<file path="config.mk">
export PLATFORM = asap7
export DESIGN_NAME = instruction_encode_flat
export DESIGN_NICKNAME = d
export VERILOG_FILES = /design/src/rtl/instruction_encode_if.sv /design/src/rtl/instruction_encode.sv /design/src/flat_wrapper.sv
export SDC_FILE = /design/constraint.sdc
export NUM_CORES = 1
export LEC_CHECK = 0
export ABC_AREA = 1
export BUFFER_PORTS_ARGS = -buffer_cell BUFx2_ASAP7_75t_R
export CAP_MARGIN = 15
export CORE_MARGIN = 2.5
export CORE_UTILIZATION = 54
export CORNER = TC
export CTS_CLUSTER_SIZE = 40
export DETAILED_ROUTE_END_ITERATION = 16
export GPL_TIMING_DRIVEN = 0
export PLACE_DENSITY = 0.79
export REMOVE_ABC_BUFFERS = 1
export SLEW_MARGIN = 20
export SYNTH_ARGS = -nofsm -noshare
export SYNTH_HDL_FRONTEND = slang
export SYNTH_SLANG_ARGS = --single-unit
</file>
<file path="constraint.sdc">
# times in ps, capacitances in fF
create_clock -name clock -period 400 [get_ports clock]
set_clock_uncertainty 15 [all_clocks]
set_input_delay 80 -clock clock [delete_from_list [all_inputs] [get_ports clock]]
set_output_delay 80 -clock clock [all_outputs]
set_load 1 [all_outputs]
</file>
<file path="src/rtl/instruction_encode_if.sv">
// Handshake bundle for instruction_encode: character stream in, operand
// fields, and the encoded-instruction valid/ready output.
interface instruction_encode_if;
    logic [7:0]  char_in;
    logic        char_valid;
    logic        char_ready;
    logic [4:0]  rd;
    logic [4:0]  rs1;
    logic [4:0]  rs2;
    logic [31:0] imm;
    logic [31:0] instr_out;
    logic        instr_valid;
    logic        instr_ready;
    logic        error;

    // Producer of characters/operands and consumer of instructions
    modport master (
        output char_in, char_valid, rd, rs1, rs2, imm, instr_ready,
        input  char_ready, instr_out, instr_valid, error
    );

    // The encoder itself
    modport slave (
        input  char_in, char_valid, rd, rs1, rs2, imm, instr_ready,
        output char_ready, instr_out, instr_valid, error
    );
endinterface

</file>
<file path="src/rtl/instruction_encode.sv">
// instruction_encode: collects an ASCII mnemonic, samples operand fields on
// the terminator and emits the matching RV32I instruction word over a
// valid/ready handshake. Unknown, empty or over-long mnemonics yield a NOP
// with error set.
module instruction_encode #(
    parameter int          MNEM_LEN  = 5,
    parameter logic [7:0]  TERM_CHAR = 8'h0D
) (
    input  logic                 clock,
    input  logic                 reset_n,
    instruction_encode_if.slave  bus
);

    localparam int                BUF_W  = 8 * MNEM_LEN;
    localparam int                CNT_W  = $clog2(MNEM_LEN + 1);
    localparam logic [BUF_W-1:0]  SPACES = {MNEM_LEN{8'h20}};
    localparam logic [31:0]       NOP    = 32'h0000_0013;

    localparam logic [6:0] OP_R     = 7'b0110011;
    localparam logic [6:0] OP_I     = 7'b0010011;
    localparam logic [6:0] OP_LOAD  = 7'b0000011;
    localparam logic [6:0] OP_JALR  = 7'b1100111;
    localparam logic [6:0] OP_STORE = 7'b0100011;
    localparam logic [6:0] OP_BR    = 7'b1100011;
    localparam logic [6:0] OP_LUI   = 7'b0110111;
    localparam logic [6:0] OP_AUIPC = 7'b0010111;
    localparam logic [6:0] OP_JAL   = 7'b1101111;

    typedef enum logic [1:0] {COLLECT, ENCODE, HOLD} state_t;
    typedef enum logic [2:0] {FMT_R, FMT_I, FMT_SH, FMT_S, FMT_B, FMT_U, FMT_J} fmt_t;

    state_t             state_q;
    logic [CNT_W-1:0]   count_q;
    logic [BUF_W-1:0]   buf_q;
    logic               ovf_q;
    logic [4:0]         rd_q;
    logic [4:0]         rs1_q;
    logic [4:0]         rs2_q;
    logic [31:0]        imm_q;
    logic [31:0]        instr_out_q;
    logic               error_q;
    logic               valid_q;

    logic [7:0]         char_up_d;
    logic               accept_d;
    logic [39:0]        key_d;
    logic               extra_d;
    fmt_t               fmt_d;
    logic [6:0]         op_d;
    logic [2:0]         f3_d;
    logic [6:0]         f7_d;
    logic               known_d;
    logic [31:0]        word_d;
    logic               err_d;
    logic [31:0]        instr_d;

    // Longest mnemonic is 5 characters; the buffer is reduced to a 5-byte
    // key and any non-space beyond it marks the mnemonic as unknown.
    function automatic logic [40:0] key_of(input logic [BUF_W-1:0] b);
        logic [39:0] k;
        logic        extra;
        k     = {5{8'h20}};
        extra = 1'b0;
        for (int i = 0; i < MNEM_LEN; i++) begin
            if (i < 5) k[39-8*i -: 8] = b[BUF_W-1-8*i -: 8];
            else if (b[BUF_W-1-8*i -: 8] != 8'h20) extra = 1'b1;
        end
        return {extra, k};
    endfunction

    assign accept_d  = bus.char_valid && (state_q == COLLECT);
    assign char_up_d = (bus.char_in >= 8'h61 && bus.char_in <= 8'h7A) ?
                       (bus.char_in - 8'h20) : bus.char_in;
    assign {extra_d, key_d} = key_of(buf_q);

    // Mnemonic lookup: format, opcode and function fields
    always_comb begin
        fmt_d   = FMT_R;
        op_d    = 7'd0;
        f3_d    = 3'd0;
        f7_d    = 7'd0;
        known_d = 1'b1;
        case (key_d)
            "ADD  ": begin fmt_d = FMT_R;  op_d = OP_R;     f3_d = 3'd0; end
            "SUB  ": begin fmt_d = FMT_R;  op_d = OP_R;     f3_d = 3'd0; f7_d = 7'h20; end
            "SLL  ": begin fmt_d = FMT_R;  op_d = OP_R;     f3_d = 3'd1; end
            "SLT  ": begin fmt_d = FMT_R;  op_d = OP_R;     f3_d = 3'd2; end
            "SLTU ": begin fmt_d = FMT_R;  op_d = OP_R;     f3_d = 3'd3; end
            "XOR  ": begin fmt_d = FMT_R;  op_d = OP_R;     f3_d = 3'd4; end
            "SRL  ": begin fmt_d = FMT_R;  op_d = OP_R;     f3_d = 3'd5; end
            "SRA  ": begin fmt_d = FMT_R;  op_d = OP_R;     f3_d = 3'd5; f7_d = 7'h20; end
            "OR   ": begin fmt_d = FMT_R;  op_d = OP_R;     f3_d = 3'd6; end
            "AND  ": begin fmt_d = FMT_R;  op_d = OP_R;     f3_d = 3'd7; end
            "ADDI ": begin fmt_d = FMT_I;  op_d = OP_I;     f3_d = 3'd0; end
            "SLTI ": begin fmt_d = FMT_I;  op_d = OP_I;     f3_d = 3'd2; end
            "SLTIU": begin fmt_d = FMT_I;  op_d = OP_I;     f3_d = 3'd3; end
            "XORI ": begin fmt_d = FMT_I;  op_d = OP_I;     f3_d = 3'd4; end
            "ORI  ": begin fmt_d = FMT_I;  op_d = OP_I;     f3_d = 3'd6; end
            "ANDI ": begin fmt_d = FMT_I;  op_d = OP_I;     f3_d = 3'd7; end
            "SLLI ": begin fmt_d = FMT_SH; op_d = OP_I;     f3_d = 3'd1; end
            "SRLI ": begin fmt_d = FMT_SH; op_d = OP_I;     f3_d = 3'd5; end
            "SRAI ": begin fmt_d = FMT_SH; op_d = OP_I;     f3_d = 3'd5; f7_d = 7'h20; end
            "LB   ": begin fmt_d = FMT_I;  op_d = OP_LOAD;  f3_d = 3'd0; end
            "LH   ": begin fmt_d = FMT_I;  op_d = OP_LOAD;  f3_d = 3'd1; end
            "LW   ": begin fmt_d = FMT_I;  op_d = OP_LOAD;  f3_d = 3'd2; end
            "LBU  ": begin fmt_d = FMT_I;  op_d = OP_LOAD;  f3_d = 3'd4; end
            "LHU  ": begin fmt_d = FMT_I;  op_d = OP_LOAD;  f3_d = 3'd5; end
            "JALR ": begin fmt_d = FMT_I;  op_d = OP_JALR;  f3_d = 3'd0; end
            "SB   ": begin fmt_d = FMT_S;  op_d = OP_STORE; f3_d = 3'd0; end
            "SH   ": begin fmt_d = FMT_S;  op_d = OP_STORE; f3_d = 3'd1; end
            "SW   ": begin fmt_d = FMT_S;  op_d = OP_STORE; f3_d = 3'd2; end
            "BEQ  ": begin fmt_d = FMT_B;  op_d = OP_BR;    f3_d = 3'd0; end
            "BNE  ": begin fmt_d = FMT_B;  op_d = OP_BR;    f3_d = 3'd1; end
            "BLT  ": begin fmt_d = FMT_B;  op_d = OP_BR;    f3_d = 3'd4; end
            "BGE  ": begin fmt_d = FMT_B;  op_d = OP_BR;    f3_d = 3'd5; end
            "BLTU ": begin fmt_d = FMT_B;  op_d = OP_BR;    f3_d = 3'd6; end
            "BGEU ": begin fmt_d = FMT_B;  op_d = OP_BR;    f3_d = 3'd7; end
            "LUI  ": begin fmt_d = FMT_U;  op_d = OP_LUI;   end
            "AUIPC": begin fmt_d = FMT_U;  op_d = OP_AUIPC; end
            "JAL  ": begin fmt_d = FMT_J;  op_d = OP_JAL;   end
            default: known_d = 1'b0;
        endcase
    end

    // Field assembly for the selected format, NOP substitution on error
    always_comb begin
        word_d = NOP;
        case (fmt_d)
            FMT_R:   word_d = {f7_d, rs2_q, rs1_q, f3_d, rd_q, op_d};
            FMT_I:   word_d = {imm_q[11:0], rs1_q, f3_d, rd_q, op_d};
            FMT_SH:  word_d = {f7_d, imm_q[4:0], rs1_q, f3_d, rd_q, op_d};
            FMT_S:   word_d = {imm_q[11:5], rs2_q, rs1_q, f3_d, imm_q[4:0], op_d};
            FMT_B:   word_d = {imm_q[12], imm_q[10:5], rs2_q, rs1_q, f3_d,
                               imm_q[4:1], imm_q[11], op_d};
            FMT_U:   word_d = {imm_q[31:12], rd_q, op_d};
            FMT_J:   word_d = {imm_q[20], imm_q[10:1], imm_q[11], imm_q[19:12],
                               rd_q, op_d};
            default: word_d = NOP;
        endcase
        err_d   = !known_d || ovf_q || extra_d || (count_q == '0);
        instr_d = err_d ? NOP : word_d;
    end

    // Operand capture on the terminator; these are pure data and need no reset
    always_ff @(posedge clock) begin
        if (accept_d && bus.char_in == TERM_CHAR) begin
            rd_q  <= bus.rd;
            rs1_q <= bus.rs1;
            rs2_q <= bus.rs2;
            imm_q <= bus.imm;
        end
    end

    // Control FSM: collect characters, encode for one cycle, hold for handshake
    always_ff @(posedge clock or negedge reset_n) begin
        if (!reset_n) begin
            state_q     <= COLLECT;
            count_q     <= '0;
            buf_q       <= SPACES;
            ovf_q       <= 1'b0;
            instr_out_q <= '0;
            error_q     <= 1'b0;
            valid_q     <= 1'b0;
        end else begin
            case (state_q)
                COLLECT: begin
                    if (accept_d) begin
                        if (bus.char_in == TERM_CHAR) begin
                            state_q <= ENCODE;
                        end else if (int'(count_q) < MNEM_LEN) begin
                            buf_q[BUF_W-1-8*int'(count_q) -: 8] <= char_up_d;
                            count_q <= count_q + CNT_W'(1);
                        end else begin
                            ovf_q <= 1'b1;
                        end
                    end
                end
                ENCODE: begin
                    instr_out_q <= instr_d;
                    error_q     <= err_d;
                    valid_q     <= 1'b1;
                    state_q     <= HOLD;
                end
                HOLD: begin
                    if (bus.instr_ready) begin
                        valid_q <= 1'b0;
                        buf_q   <= SPACES;
                        count_q <= '0;
                        ovf_q   <= 1'b0;
                        state_q <= COLLECT;
                    end
                end
                default: state_q <= COLLECT;
            endcase
        end
    end

    assign bus.char_ready  = (state_q == COLLECT);
    assign bus.instr_out   = instr_out_q;
    assign bus.instr_valid = valid_q;
    assign bus.error       = error_q;

endmodule
</file>
<file path="src/flat_wrapper.sv">
// flat-port wrapper written by rule: the top's interface ports become plain ports
module instruction_encode_flat 
#(
    parameter int          MNEM_LEN  = 5,
    parameter logic [7:0]  TERM_CHAR = 8'h0D
)
  (clock, reset_n, bus_char_in, bus_char_valid, bus_rd, bus_rs1, bus_rs2, bus_imm, bus_instr_ready, bus_char_ready, bus_instr_out, bus_instr_valid, bus_error);
  instruction_encode_if bus_i ();
  input  logic clock;
  input  logic reset_n;
  input wire logic [$bits(bus_i.char_in)-1:0] bus_char_in;
  input wire logic [$bits(bus_i.char_valid)-1:0] bus_char_valid;
  input wire logic [$bits(bus_i.rd)-1:0] bus_rd;
  input wire logic [$bits(bus_i.rs1)-1:0] bus_rs1;
  input wire logic [$bits(bus_i.rs2)-1:0] bus_rs2;
  input wire logic [$bits(bus_i.imm)-1:0] bus_imm;
  input wire logic [$bits(bus_i.instr_ready)-1:0] bus_instr_ready;
  output wire logic [$bits(bus_i.char_ready)-1:0] bus_char_ready;
  output wire logic [$bits(bus_i.instr_out)-1:0] bus_instr_out;
  output wire logic [$bits(bus_i.instr_valid)-1:0] bus_instr_valid;
  output wire logic [$bits(bus_i.error)-1:0] bus_error;
  assign bus_i.char_in = bus_char_in;
  assign bus_i.char_valid = bus_char_valid;
  assign bus_i.rd = bus_rd;
  assign bus_i.rs1 = bus_rs1;
  assign bus_i.rs2 = bus_rs2;
  assign bus_i.imm = bus_imm;
  assign bus_i.instr_ready = bus_instr_ready;
  assign bus_char_ready = bus_i.char_ready;
  assign bus_instr_out = bus_i.instr_out;
  assign bus_instr_valid = bus_i.instr_valid;
  assign bus_error = bus_i.error;
  instruction_encode #(.MNEM_LEN(MNEM_LEN), .TERM_CHAR(TERM_CHAR)) u_core (.clock(clock), .reset_n(reset_n), .bus(bus_i));
endmodule
</file>
# [Yosys cells after proc, flatten, opt, wreduce, memory -nomap -nowiden]
# Index checks and enable logic that the tools add are counted.
[op_classes] n_eq_ne=52 magnitude_cmp=3 muxes=29 shifts=2 reduce_logical=32 n_addsub=4
[op_table] cell="== test 40 x 39 -> 1 bit, second input constant" n=37
[op_table] cell="case mux 32 bit (7 select lines)" n=1
[op_table] cell="two-way mux 40 bit" n=4
[op_table] cell="case mux 40 bit (2 select lines)" n=1
[op_table] cell="case mux 7 bit (9 select lines)" n=1
[op_table] cell="variable shift 8 x 33 -> 47 bit, first input constant" n=1
[op_table] cell="indexed part select 8 x 33 -> 47 bit" n=1
[op_table] cell="bitwise mux 40 bit" n=1
[op_table] cell="OR reduction 37 bit" n=1
[op_table] cell="negation 32 -> 33 bit" n=1
[op_table] cell="two-way mux 32 bit" n=1
[op_table] cell="case mux 3 bit (7 select lines)" n=1
[op_table] cell="case mux 3 bit (6 select lines)" n=1
[op_table] cell="OR reduction 3 bit" n=5
[op_table] cell="two-way mux 3 bit" n=4
[op_table] cell="OR reduction 12 bit" n=1
[op_table] cell="OR reduction 6 bit" n=2
[op_table] cell="AND reduction 5 bit" n=2
[op_table] cell="OR reduction 10 bit" n=1
[op_table] cell="OR reduction 5 bit" n=2
[op_table] cell="== test 3 bit, second input constant" n=3
[op_table] cell="OR reduction 9 bit" n=1
[op_table] cell="== test 8 x 4 -> 1 bit, second input constant" n=1
[op_table] cell=">= comparator 8 x 7 -> 1 bit, second input constant" n=1
[op_table] cell="28 further kinds" n=47
[word_totals] word_cells=133 reg_bits=127

# [Logic depth before layout (Yosys ltp)]
# Gate-level depths: netlist of run 1.
[logic_depth] ltp_word=9 mapped_depth=16 ltp_nobuf=15

# [Worst setup path before layout of run 1]
# No wires, ideal clock.
[synth_path] kind="reg2reg" startpoint="register u_core.buf_q[5]" endpoint="register u_core.instr_out_q[13] (netlist: u_core.bus.instr_out[13])" setup_time_ps=26.8 required_ps=358.2 path_stages_with_launch=16 slack_ps=-7.4 period_less_slack_ps=407.4 arrival_ps=365.6 path_cell_list="DFFASRHQNx1 > INVx3 > NAND2x2 > NOR2x2 > NAND2x2 > NOR2x2 > BUFx12f > AND4x2 > NOR2x2 > NAND3x2 > NOR3x2 > INVx2 > OAI21x1 > BUFx6f > BUFx12f > OAI22x1"
[synth_between] elab_chain_len=7
[synth_rtl] element="start: declaration" line="instruction_encode.sv:34" rtl="logic [BUF_W-1:0] buf_q;"
[synth_rtl] element="start signal: indexed assignment" line="instruction_encode.sv:171" rtl="buf_q[BUF_W-1-8*int'(count_q) -: 8] <= char_up_d;"
[synth_rtl] element="parallel branches: the longest is 6 deep, another holds == test 40 x 39 -> 1 bit"
[synth_rtl] element="two-way mux 32 bit (*)" line="instruction_encode.sv:141" rtl="instr_d = err_d ? NOP : word_d;"
[synth_rtl] element="end signal: assignment" line="instruction_encode.sv:179" rtl="instr_out_q <= instr_d;"
[synth_rtl] element="end: declaration" line="instruction_encode.sv:40" rtl="logic [31:0] instr_out_q;"
# Every way passes the cells marked *.
# A chain may end at the register's enable or synchronous reset.

# [Final worst setup path of run 1]
[layout_path] startpoint="register u_core.buf_q[26]" endpoint="register u_core.instr_out_q[12] (netlist: u_core.bus.instr_out[12])"
# Same word-level chain as after synthesis.

==> reports/metrics.yaml, run 1 <==
sta:
  post-route-period-util: 1.07
  holdWs_ps: 3.77
  max_freq_mhz: 2350
  worstMarginPinSlew_ps: 132
  tns_ps: -561
  setup_slack_ps: -26.0
  maxSlewHeadroom: 0.588
  drv_slew: 0
  period_needed_ps: 426
  rsz0062_at_grt: "true"
  final_hold_viol_count: 0
  setup_viol: 29
global_route:
  gr-usage-m3: 0.172
  top_usage_layer: "M2"
  grt_pass1_wl_mm: 4.10
  grt_max_degree: 37
  grt-ovfl-total: 0
  first_global_vias: 8103
  grt_use_m2: 0.182
  grt_util_m4: 0.0191
  track_usage: 0.0819
detailed_routing:
  wl_mm: 2.65
  drtPass1Iterations: 4
  vias: 8658
  wire_per_inst_microns: 2.00
  detail-route-antenna-nets: 0
  via_per_inst: 6.53
  drt_iter0_drc: 113
  drc: 0
synth:
  synth_cells: 882
  synth_xor_area_frac: 0
  synth_cell_types: 40
  syn_avg_cell_area_sq_um: 0.128
  synth_comb_area_leader: "simple AND/OR/NAND/NOR gates"
  yosys.area_share.simple: 0.317
  synth_area_sq_um: 113
  ys_seq_area_frac: 0.385
  synth-compound-area-share: 0.213
  ys_seq_elements: 126
  synth_warnings: 1
  synthAdderAreaFrac: 0
critical_path:
  start_kind: "register"
  crit_type: "reg2reg"
  cp-end-kind: "register"
  reg2reg_from: "u_core.buf_q[26]"
  crit_path_max_fanout: 5
  worstPathRequired_ps: 442
  startpoint: "u_core.buf_q[26]"
  cp.arrival_ps: 468
min_path:
  holdCritStartpoint: "bus_rs1[2]"
  min_path_type: "in2reg"
run:
  timing.max_cap.violations: 0
die:
  die_w_microns: 19.5
  dieArea_sq_um: 380
  core_sq_um: 202
  die_y_microns: 19.5
  io_pins: 94
  start_util: 0.560
  rows: 52
cells_and_area:
  nFillCells: 928
  seqCellArea_sq_um: 43.7
  drive_gt1_frac: 0.351
  num_antenna_cells: 0
  fin_nets: 1267
  areaGrowthSynthToFinish_pct: 30.6
  multi_input_area_sq_um: 61.8
cts:
  clock_sinks: 126
  clk_pin_slew_worst_paths_ps: 16
  clk_latency_ps: 85
  cts_inserted_buffers: 17
  clockRootBuffer: "BUFx4"
  clockBufferDepth: 2
  cts_tree: "done"
  htreeDepth: 4
power_and_ir_drop:
  p_leak_uw: 0.136
  power_density_mw_per_mm2: 10500
  ir_drop_uv: 4470
placement:
  gp_congestion: 0.566
  dp_hpwl_mm: 1.86
  port_buffers: 93
run_status:
  failed_checks: "negative setup slack"
  status: "complete, but fails checks"
[synth_stat cells (all sizes together)]
cell / count / area share
NAND3: 18 / 0.027
AND3: 20 / 0.015
NOR3: 14 / 0.021
OR2: 3 / 0.0023
OAI22: 46 / 0.059
OR4: 2 / 0.0018
AO21: 85 / 0.066
AOI211: 1 / 0.0015
TIEHI: 1 / 0.00039
AND2: 33 / 0.027
AND4: 6 / 0.0057
OAI21: 27 / 0.028
OA22: 2 / 0.0026
AOI22: 2 / 0.0026
DFFHQN: 47 / 0.12
INV: 136 / 0.054
AOI21: 15 / 0.015
BUF: 34 / 0.030
DFFASRHQN: 79 / 0.26
OA211: 1 / 0.0010
AO32: 6 / 0.0062
AND5: 1 / 0.0010
NAND2: 109 / 0.089
OR3: 5 / 0.0039
NOR2: 155 / 0.12
OA21: 33 / 0.030
AO22: 1 / 0.0012
[flip-flops by register name, indices dropped and copies added, names as in the netlist]
register	flops
u_core.buf_q	40
u_core.imm_q	32
u_core.bus.instr_out	31
u_core.rd_q	5
u_core.rs1_q	5
u_core.rs2_q	5
u_core.count_q	3
u_core.state_q	2
u_core.bus.error	1
u_core.bus.instr_valid	1
u_core.ovf_q	1
[path summary, 6_finish.rpt]
| path | to | slack, ps | cells past startpoint |
|---|---|---|---|
| max | u_core.bus.instr_out[12] | -26 | 16 |
| min | u_core.rs1_q[2] | 4 | 2 |
| max reg2reg | u_core.bus.instr_out[12] | -26 | 16 |
| min reg2reg | u_core.bus.instr_out[9] | 43 | 1 |
| max in group asynchronous | u_core.buf_q[5] | 303 | 3 |
| min in group asynchronous | u_core.bus.instr_out[1] | 15 | 3 |
[cells in the final DEF, fill, tap and decap left out, drive strengths merged]
master / count
AND2: 33
AND3: 20
AND4: 6
AND5: 1
AO21: 85
AO22: 1
AO32: 6
AOI21: 15
AOI211: 1
AOI22: 2
BUF: 283
CKINVDC: 2
DFFASRHQN: 79
DFFHQN: 47
INV: 144
NAND2: 109
NAND3: 18
NOR2: 156
NOR3: 14
OA21: 33
OA211: 1
OA22: 2
OAI21: 28
OAI22: 46
OR2: 3
OR3: 5
OR4: 2
TIEHI: 79
[repair_timing]
| action | in CTS | in global routing |
|---|---|---|
| setup buffers | 81 | 27 |
| endpoints found under the setup margin | 75 | 30 |
| endpoints found under the hold margin | 36 | 18 |
| gates cloned | 3 | 0 |
| hold buffers | 29 | 18 |
| resized for setup | 40 | 13 |
| pin swaps | 35 | 42 |
[critical path, cell delays in order, from the launching register on]
cell         delay (ps)
DFFASRHQNx1          63
BUFx3                29
NOR2x2               19
INVx2                11
NOR2x1               12
NAND2x1              13
OR3x1                43
AO21x1               33
NAND2x1              14
OR2x2                25
NOR2x2               13
NAND2x1              12
OAI21x1              15
BUFx6f               24
BUFx12f              20
BUFx12f              19
OAI22x1              12
[area by class of cell]
cell class,count,share of cell area
well taps,104,0.0205
clock inverters,10,0.00995
clock buffers,22,0.0326
flip-flops and latches,126,0.295
inverters,136,0.0426
multi-input cells,587,0.418
tie cells,79,0.0233
repair buffers,261,0.159
[layer usage]
layer	share of wire	up-vias	wire, microns
M2	0.37	4671	971
M3	0.51	498	1370
M7	0	-	0
M6	0	0	0
M1	-	3420	-
M5	0.030	0	79
M4	0.089	69	236
[report_power, final]
group,leakage [uW],internal (uW),total (uW),switching (uW)
clock,0.00863,269,448,179
sequential,0.0226,427,506,78.7
combinational,0.104,274,601,327
total,0.136,971,1560,584
[through the flow]
step | area, sq um | std cells | worst slack (ps) | util | power, uW
after detailed placement | 125 | 1136 | -176 | 0.619 | 944
after floorplan | 113 | 926 | -186 | - | 882
after CTS | 144 | 1281 | -20.0 | 0.710 | 1510
final | 148 | 1325 | -26.0 | 0.731 | 1560
after global routing | 148 | 1325 | -37.4 | 0.731 | 1600
after global placement | 123 | 1123 | -290 | 0.608 | 935
[kinds of logic (layout without fill, tap and decap cells)]
| logic type | count (synthesis) | in the layout |
|---|---|---|
| buf+inv | 170 | 429 |
| flops | 126 | 126 |
| compound gates | 219 | 220 |
| other cells | 1 | 79 |
| simple gates | 366 | 367 |
Note: power is estimated with default switching activity, not from simulation.
==> run 2, diff against run 1 <==
--- a/config.mk
+++ b/config.mk
@@ -6,15 +6,14 @@
 export NUM_CORES = 1
 export LEC_CHECK = 0
 export ABC_AREA = 1
-export BUFFER_PORTS_ARGS = -buffer_cell BUFx2_ASAP7_75t_R
 export CAP_MARGIN = 15
 export CORE_MARGIN = 2.5
-export CORE_UTILIZATION = 54
+export CORE_UTILIZATION = 55
 export CORNER = TC
 export CTS_CLUSTER_SIZE = 40
 export DETAILED_ROUTE_END_ITERATION = 16
-export GPL_TIMING_DRIVEN = 0
-export PLACE_DENSITY = 0.79
+export DONT_BUFFER_PORTS = 1
+export PLACE_DENSITY = 0.76
 export REMOVE_ABC_BUFFERS = 1
 export SLEW_MARGIN = 20
 export SYNTH_ARGS = -nofsm -noshare
==> run 2 against run 1 <==
  * The run still ends with negative setup slack unresolved
  * Clock power decreased by 5.6%
  * Sequential cell count unchanged
  * Total power decreased by 4.3%
  * Via count is 2.4% lower
  * Clock-buffer cell count grew 1
  * Highest routed layer unchanged
==> reports/metrics.yaml, run 2 (synthesis results as in run 1) <==
global_route:
  top_usage_layer: "M2"
  grt_pass1_wl_mm: 3.87
  grt_util_m4: 0.0238
  grt_use_m2: 0.177
  first_global_vias: 7572
  grt_max_degree: 80
  track_usage: 0.0808
  grt-ovfl-total: 0
  gr-usage-m3: 0.168
detailed_routing:
  drtPass1Iterations: 4
  via_per_inst: 6.56
  drt_iter0_drc: 180
  vias: 8446
  wire_per_inst_microns: 2.01
  wl_mm: 2.59
  drc: 0
  detail-route-antenna-nets: 0
cells_and_area:
  multi_input_area_sq_um: 60.7
  fin_nets: 1231
  drive_gt1_frac: 0.312
  final_common_cell: "NOR2x1"
  fin_area_sq_um: 142
  nFillCells: 956
  seqCellArea_sq_um: 43.7
  largest_reg_flops: 40
  num_antenna_cells: 0
  regMostFlops: "u_core.buf_q"
  areaGrowthSynthToFinish_pct: 25.5
  layout_common_cells: "146 x NOR2x1, 125 x INVx1, 108 x BUFx2"
placement:
  port_buffers: 0
  place_area_sq_um: 125
  gp_congestion: 0.587
  dp_hpwl_mm: 1.92
cts:
  clock_sinks: 126
  htreeDepth: 4
  clockBufferDepth: 2
  clockRootBuffer: "BUFx4"
  cts_inserted_buffers: 17
  clk_latency_ps: 87
  clk_pin_slew_worst_paths_ps: 16
  cts_tree: "done"
die:
  core_sq_um: 201
  rows: 52
  io_pins: 94
  dieArea_sq_um: 375
  die_y_microns: 19.4
  die_w_microns: 19.4
  start_util: 0.564
sta:
  holdWs_ps: 4.46
  setup_viol: 28
  max_freq_mhz: 2430
  period_needed_ps: 411
  worstMarginPinSlew_ps: 117
  drv_slew: 0
  tns_ps: -243
  final_hold_viol_count: 0
  setup_slack_ps: -11.4
  rsz0062_at_grt: "true"
  maxSlewHeadroom: 0.636
  post-route-period-util: 1.03
min_path:
  whs_path_depth: 2
  hold_end: "u_core.buf_q[18]"
  min_path_type: "in2reg"
  holdCritStartpoint: "bus_char_in[2]"
critical_path:
  rr_worst_depth: 15
  cp-end-kind: "register"
  start_kind: "register"
  cp.arrival_ps: 458
  r2r_setup_slack_ps: -11
  worstPathRequired_ps: 447
  timing.rr.end: "u_core.bus.instr_out[21]"
  crit_type: "reg2reg"
  reg2reg_from: "u_core.buf_q[11]"
  crit_path_max_fanout: 12
run:
  timing.max_cap.violations: 0
power_and_ir_drop:
  power_density_mw_per_mm2: 10500
  ir_drop_uv: 4600
  p_leak_uw: 0.125
run_status:
  status: "complete, but fails checks"
  failed_checks: "negative setup slack"
==> run 2: cell count changes in the layout (fill, tap and decap cells not counted), moves of 8 or more <==
| cell | previous run | this run |
|---|---|---|
| BUFx2 | 139 | 108 |
| INVx1 | 117 | 125 |
| NAND2x1 | 89 | 97 |
| NAND2x2 | 20 | 12 |
| NOR2x1 | 138 | 146 |
| NOR2x2 | 18 | 10 |
==> run 2: worst max-delay path: stages, from the launching register on <==
cell	delay [ps]
DFFASRHQNx1	70
BUFx3	30
NOR2x1	14
NAND2x1	11
NOR2x1	25
BUFx3	28
NAND3x2	11
NOR2x1	14
NOR2x1	15
NAND3x1	24
OR2x2	31
NOR2x2	12
NAND2x1	14
OAI21x1	18
BUFx6f	30
OAI21x1	19
==> run 2: repair_timing <==
action | CTS | global route
setup buffers | 7 | 13
setup endpoints to repair | 28 | 30
gates cloned | 0 | 1
pin swaps | 1 | 3
endpoints found under the hold margin | 133 | 71
hold buffers | 59 | 50
==> run 2: per-stage QoR <==
step                      setup slack (ps)  cells  total power, uW  utilization
after CTS                            -7.12   1223             1460        0.678
final                                -11.4   1288             1490        0.708
after global placement              -0.287   1126             1010        0.624
after detailed placement             -8.87   1126             1010        0.624
after global routing                 -22.5   1288             1540        0.708
after floorplan                       -186    926              882            -
==> run 2: where the power goes <==
group	leakage, uW	switching [uW]	internal, uW
clock network	0.00803	167	255
logic	0.0941	309	255
registers	0.0226	75.0	428
total	0.125	551	938
==> run 2: final cells by class <==
cell class	count	area share
Multi-Input combinational cell	586	0.427
Sequential cell	126	0.307
Timing Repair Buffer	226	0.137
Inverter	136	0.0434
Clock buffer	23	0.0331
Tie cell	79	0.0243
Tap cell	104	0.0213
Clock inverter	8	0.00707
==> run 2: per-layer routing <==
| metal | wire, microns | up-vias | part of all wire |
|---|---|---|---|
| M7 | 0 | - | 0 |
| M6 | 0 | 0 | 0 |
| M5 | 76 | 0 | 0.029 |
| M4 | 252 | 62 | 0.097 |
| M3 | 1350 | 496 | 0.52 |
| M2 | 913 | 4545 | 0.35 |
| M1 | - | 3343 | - |
==> run 2: worst max-delay path by stage <==
stage	start	end	slack, ps	depth (start not counted)
final	u_core.buf_q[11]	u_core.bus.instr_out[21]	-11	15
after global routing	u_core.buf_q[11]	u_core.bus.instr_out[26]	-23	15
after CTS	u_core.buf_q[4]	u_core.bus.instr_out[24]	-7	15
after detailed placement	u_core.buf_q[5]	u_core.bus.instr_out[26]	-9	15
after global placement	u_core.buf_q[11]	u_core.bus.instr_out[26]	-0.3	14
after floorplan	bus_char_in[3]	u_core.imm_q[0]	-186	7
